## src/rtl/status_value_dispatch.sv

```systemverilog
// Pulls entries from an upstream status vector into a 2-entry FIFO and dispatches
// them downstream under valid/ready, with a flush mode that drains the vector.
module status_value_dispatch #(
  parameter int WIDTH     = 8,
  parameter int CNT_WIDTH = 16
) (
  input  logic                 clk_i,
  input  logic                 rst_i,
  input  logic                 vec_valid_i,
  input  logic [WIDTH-1:0]     vec_value_i,
  output logic                 vec_pull_o,
  output logic                 out_valid_o,
  output logic [WIDTH-1:0]     out_value_o,
  input  logic                 out_ready_i,
  input  logic                 flush_i,
  output logic                 flush_done_o,
  output logic [1:0]           level_o,
  output logic [CNT_WIDTH-1:0] disp_cnt_o
);

  typedef enum logic {
    ST_RUN   = 1'b0,
    ST_FLUSH = 1'b1
  } state_t;

  state_t                 state_q;
  logic [WIDTH-1:0]       mem_q [2];
  logic                   rd_ptr_q;
  logic                   wr_ptr_q;
  logic [1:0]             level_q;
  logic [CNT_WIDTH-1:0]   cnt_q;
  logic                   flush_done_q;
  logic                   push;
  logic                   pop;

  // Everything below is decoded from registered state; out_ready_i only feeds pop.
  assign out_valid_o  = (state_q == ST_RUN) && (level_q != 2'd0);
  assign out_value_o  = mem_q[rd_ptr_q];
  assign level_o      = level_q;
  assign disp_cnt_o   = cnt_q;
  assign flush_done_o = flush_done_q;

  always_comb begin
    // NOTE: every output of this block gets a default first so no path leaves
    // one unassigned, which would otherwise infer a latch.
    vec_pull_o = 1'b0;
    push       = 1'b0;
    pop        = 1'b0;
    if (!rst_i) begin
      if (state_q == ST_RUN) begin
        vec_pull_o = vec_valid_i & ~flush_i & (level_q != 2'd2);
        push       = vec_pull_o;
        pop        = out_valid_o & out_ready_i;
      end else begin
        // Draining: accept whatever the vector offers and drop it.
        vec_pull_o = vec_valid_i;
      end
    end
  end

  always_ff @(posedge clk_i or posedge rst_i) begin
    if (rst_i) begin
      state_q      <= ST_RUN;
      rd_ptr_q     <= 1'b0;
      wr_ptr_q     <= 1'b0;
      level_q      <= 2'd0;
      cnt_q        <= '0;
      flush_done_q <= 1'b0;
      // NOTE: the two buffer words are reset too because out_value_o must read 0
      // during reset; a deeper memory would normally be left unreset.
      mem_q        <= '{default: '0};
    end else begin
      // NOTE: non-blocking assignments throughout, so every register samples
      // the pre-edge values of the others regardless of statement order.
      flush_done_q <= 1'b0;
      unique case (state_q)
        ST_RUN: begin
          if (flush_i) begin
            // Any push or pop decoded this cycle is dropped with the contents.
            state_q  <= ST_FLUSH;
            level_q  <= 2'd0;
            rd_ptr_q <= 1'b0;
            wr_ptr_q <= 1'b0;
          end else begin
            if (push) begin
              mem_q[wr_ptr_q] <= vec_value_i;
              wr_ptr_q        <= ~wr_ptr_q;
            end
            if (pop) begin
              rd_ptr_q <= ~rd_ptr_q;
              if (cnt_q != {CNT_WIDTH{1'b1}}) cnt_q <= cnt_q + 1'b1;
            end
            unique case ({push, pop})
              2'b10:   level_q <= level_q + 2'd1;
              2'b01:   level_q <= level_q - 2'd1;
              default: level_q <= level_q;
            endcase
          end
        end
        ST_FLUSH: begin
          if (!vec_valid_i && !flush_i) begin
            state_q      <= ST_RUN;
            flush_done_q <= 1'b1;
          end
        end
        default: state_q <= ST_RUN;
      endcase
    end
  end

  a_hold_under_backpressure : assert property (
    @(posedge clk_i) disable iff (rst_i)
      (out_valid_o && !out_ready_i && !flush_i) |=> (out_valid_o && $stable(out_value_o))
  );

endmodule
```

## config.mk

```make
export PLATFORM = asap7
export DESIGN_NAME = status_value_dispatch
export DESIGN_NICKNAME = d
export VERILOG_FILES = /design/src/rtl/status_value_dispatch.sv
export SDC_FILE = /design/constraint.sdc
export NUM_CORES = 1
export LEC_CHECK = 0
export ABC_AREA = 1
export ABC_CLOCK_PERIOD_IN_PS = 290
export BUFFER_PORTS_ARGS = -buffer_cell BUFx2_ASAP7_75t_R
export CAP_MARGIN = 20
export CORE_MARGIN = 1
export CORE_UTILIZATION = 50
export CORNER = BC
export DETAILED_ROUTE_END_ITERATION = 10
export PLACE_DENSITY = 0.81
export SLEW_MARGIN = 25
export SYNTH_ARGS = -nofsm -noshare
export SYNTH_HDL_FRONTEND = slang
export SYNTH_SLANG_ARGS = --single-unit
```

## constraint.sdc

```tcl
# times in ps, capacitances in fF
create_clock -name clk_i -period 290 [get_ports clk_i]
set_clock_uncertainty 15 [all_clocks]
set_input_delay 14.5 -clock clk_i [delete_from_list [all_inputs] [get_ports clk_i]]
set_output_delay 14.5 -clock clk_i [all_outputs]
set_load 2 [all_outputs]
```

==> results.cfg <==
[worst_setup_path]
crit_chain = INVx4 > NOR2x1 > NAND3x1 > NOR2x1 > NAND2x1 > INVx2 > NOR2x1 > AO21x1 > BUFx2
worst-path-buf-inv = 3
path_max_fanout = 16
critPathArrivalTime_ps = 277
cp.depth = 9
cp-start-kind = flip-flop
cpLargestDelayFamily = simple AND/OR/NAND/NOR gates
r2r_cells = 9
cpPeakStageDelay_ps = 61
worstSetupPathType = reg2reg
required_ps = 303
critPathSlowestCell = DFFASRHQNx1
path_common_cell = NOR2x1
endpoint_kind = flip-flop

[die]
core_sq_um = 63.0
row_count = 29
die_w_um = 10.1
die_y_um = 10.1
start_util_pct = 52.4
dieArea_sq_um = 102
io_pins = 42

[layout]
layout_commonest_cell = BUFx2
seqCellArea_sq_um = 14.4
antenna_cells = 0
layout_common_cells = BUFx2, DFFASRHQNx1, TIEHIx1, NOR2x1, INVx1
fin_nets = 365
final_layout_size_suffix_gt1_share_pct = 31.2
syn_to_final_growth_pct = 26.8
fillCellCount = 337
multiInputGateArea_sq_um = 15.8

[cts]
cts.clk_slew.worst_paths_ps = 26
root_buffer = BUFx2
cts-buffers-inserted = 5
clock_latency_ps = 40
cts_tree = built
cts-resized-gates = 0
cts_sinks = 38
cts_setup_buffers = 0
htreeDepth = 2
clock_path_buffers = 2

[route]
detail_route.first_pass.iterations = 3
vias_per_cell = 5.68
vias = 2335
ant_nets = 0
drtIter0Drc = 39
post_drt_wl_per_cell_um = 1.35
drc = 0
wirelength_um = 555

[sta]
fmax_mhz = 3790
setup_viol_count_final = 0
maxSlewViolCount = 0
tightest_slew_ps = 119
fin_tns_setup_ps = 0
relSlewSlack_pct = 63.0
fin_crit_ps = 264
rsz0062_at_grt = false
timing.final.crit_share_pct = 91.0
hold_viol_final = 0

[pwr]
power-per-cell-area_mw_per_mm2 = 17900
comb_power_share_pct = 40.5
p_seq_share_pct = 40.8
finalPower_mw = 0.750
cellLeakagePower_nw = 20.8
p_int_mw = 0.476
ir_drop_mv = 4.09
p_sw_mw = 0.274
p_sw_share_pct = 36.5
clock_power_share_pct = 18.7

[logic_synthesis]
syn_area_sq_um = 33.0
ys_seq_elements = 38
avgSynthCellArea_sq_um = 0.136
yosysSeqAreaShare_pct = 43.7
syn_inst = 242
synth_cell_types = 26
synth_area_leaders = DFFASRHQNx1, NOR2x1, AO21x1
ys_warn_count = 1
synth_top_area_share_pct = 43.7
post-synth-top-area-cell = DFFASRHQNx1

[place]
placement.io_buffers = 41
post-dp-hpwl_um = 406
gp_congestion = 0.548

[global_route]
grt_max_degree = 41
grt_pass1_vias = 2241
grt_overflow = 0
grt_usage_pct = 7.15
grt_pass1_wl_um = 958

[min_path]
min_path_type = in2reg
hold_path_depth = 5

[flow_run]
drv_cap = 0

[outcome]
outcome = finished, final reports clean
kinds of logic (layout without fill, tap and decap cells):
group	after synthesis	count (layout)	synth area share, %
AOI/OAI and AO/OA	51	51	15.6
xor gates and xnor gates	9	9	4.42
other	1	38	0.133
DFF	38	38	43.7
and+or+nand+nor	96	96	28.0
buffers and inverters	47	121	8.17
cells in the mapped netlist:
| cell type | number |
|---|---|
| OAI21x1 | 15 |
| AOI21x1 | 5 |
| XOR2x2 | 7 |
| INVx2 | 4 |
| NOR3x1 | 2 |
| BUFx3 | 1 |
| NOR2x2 | 1 |
| AND3x1 | 10 |
| XNOR2x2 | 1 |
| INVx4 | 1 |
| AND2x2 | 11 |
| OA21x2 | 1 |
| INVx1 | 33 |
| INVx3 | 1 |
| NAND2x1 | 28 |
| AO21x1 | 29 |
| BUFx6f | 3 |
| AND2x4 | 1 |
| AOI211x1 | 1 |
| DFFASRHQNx1 | 38 |
| NAND3x1 | 8 |
| BUFx2 | 3 |
| XOR2x1 | 1 |
| BUFx4f | 1 |
| NOR2x1 | 35 |
| TIEHIx1 | 1 |
area by class of cell:
cell class                      instances  area share [%]
Tap cell                               58            4.04
Timing Repair Buffer                   74            13.1
Inverter                               39            4.39
Tie cell                               38            3.97
Clock inverter                          1           0.174
Multi-Input combinational cell        156            37.9
Sequential cell                        38            34.4
Clock buffer                            7            1.99
through the flow:
step / worst slack [ps] / hold WS (ps) / cell area (sq um) / util (%) / cells
global route: 22.3 / 1.17 / 41.8 / 66.4 / 411
CTS: 31.3 / 0.622 / 41.8 / 66.4 / 411
floorplan: 44.3 / 0.814 / 34.6 / - / 279
global placement: 50.7 / 16.0 / 38.7 / 61.4 / 372
finish: 26.0 / 2.42 / 41.8 / 66.4 / 411
detailed placement: 46.8 / 16.1 / 38.7 / 61.4 / 372
layer usage:
metal / wire (um) / share of wire [%] / track usage (%)
M7: 0 / 0 / 0
M6: 0 / 0 / 0
M5: 25 / 4.5 / 2.70
M4: 49 / 8.8 / 2.47
M3: 277 / 50 / 14.6
M2: 202 / 36 / 15.2
final timing paths:
check	start	endpoint	slack [ps]
worst min register to register	disp_cnt_o[3]$_DFFE_PP0P_	disp_cnt_o[3]$_DFFE_PP0P_	27
worst max register to register	state_q$_DFF_PP0_	mem_q[3]$_DFFE_PP0P_	26
min in group asynchronous	rst_i	mem_q[14]$_DFFE_PP0P_	7
worst max-delay path	state_q$_DFF_PP0_	mem_q[3]$_DFFE_PP0P_	26
max in group asynchronous	rst_i	mem_q[8]$_DFFE_PP0P_	221
worst min-delay path	vec_valid_i	flush_done_o$_DFF_PP0_	2
flip-flops by register name, summed over array words and instances (netlist names):
register,flops
mem_q,16
disp_cnt_o,16
level_o,2
state_q,1
rd_ptr_q,1
wr_ptr_q,1
flush_done_o,1
worst register-to-register path, delay by kind of cell, from the launching register on:
kind	cells	stage delay, ps
buffers and inverters	3	53
DFF	1	61
and+or+nand+nor	5	110
AOI/OAI and AO/OA	1	14
power groups by stage:
stage | Sequential (mW) | Combinational (mW) | Clock [mW]
finish | 0.306 | 0.304 | 0.140
global placement | 0.311 | 0.279 | 0
floorplan | 0.298 | 0.231 | 0
global route | 0.311 | 0.319 | 0.148
CTS | 0.306 | 0.305 | 0.143
detailed placement | 0.312 | 0.282 | 0
repair_timing:
item	in CTS	in global routing
setup endpoints to repair	0	0
endpoints found under the hold margin	52	0
hold buffers	31	0
(Power assumes the default switching activity.)
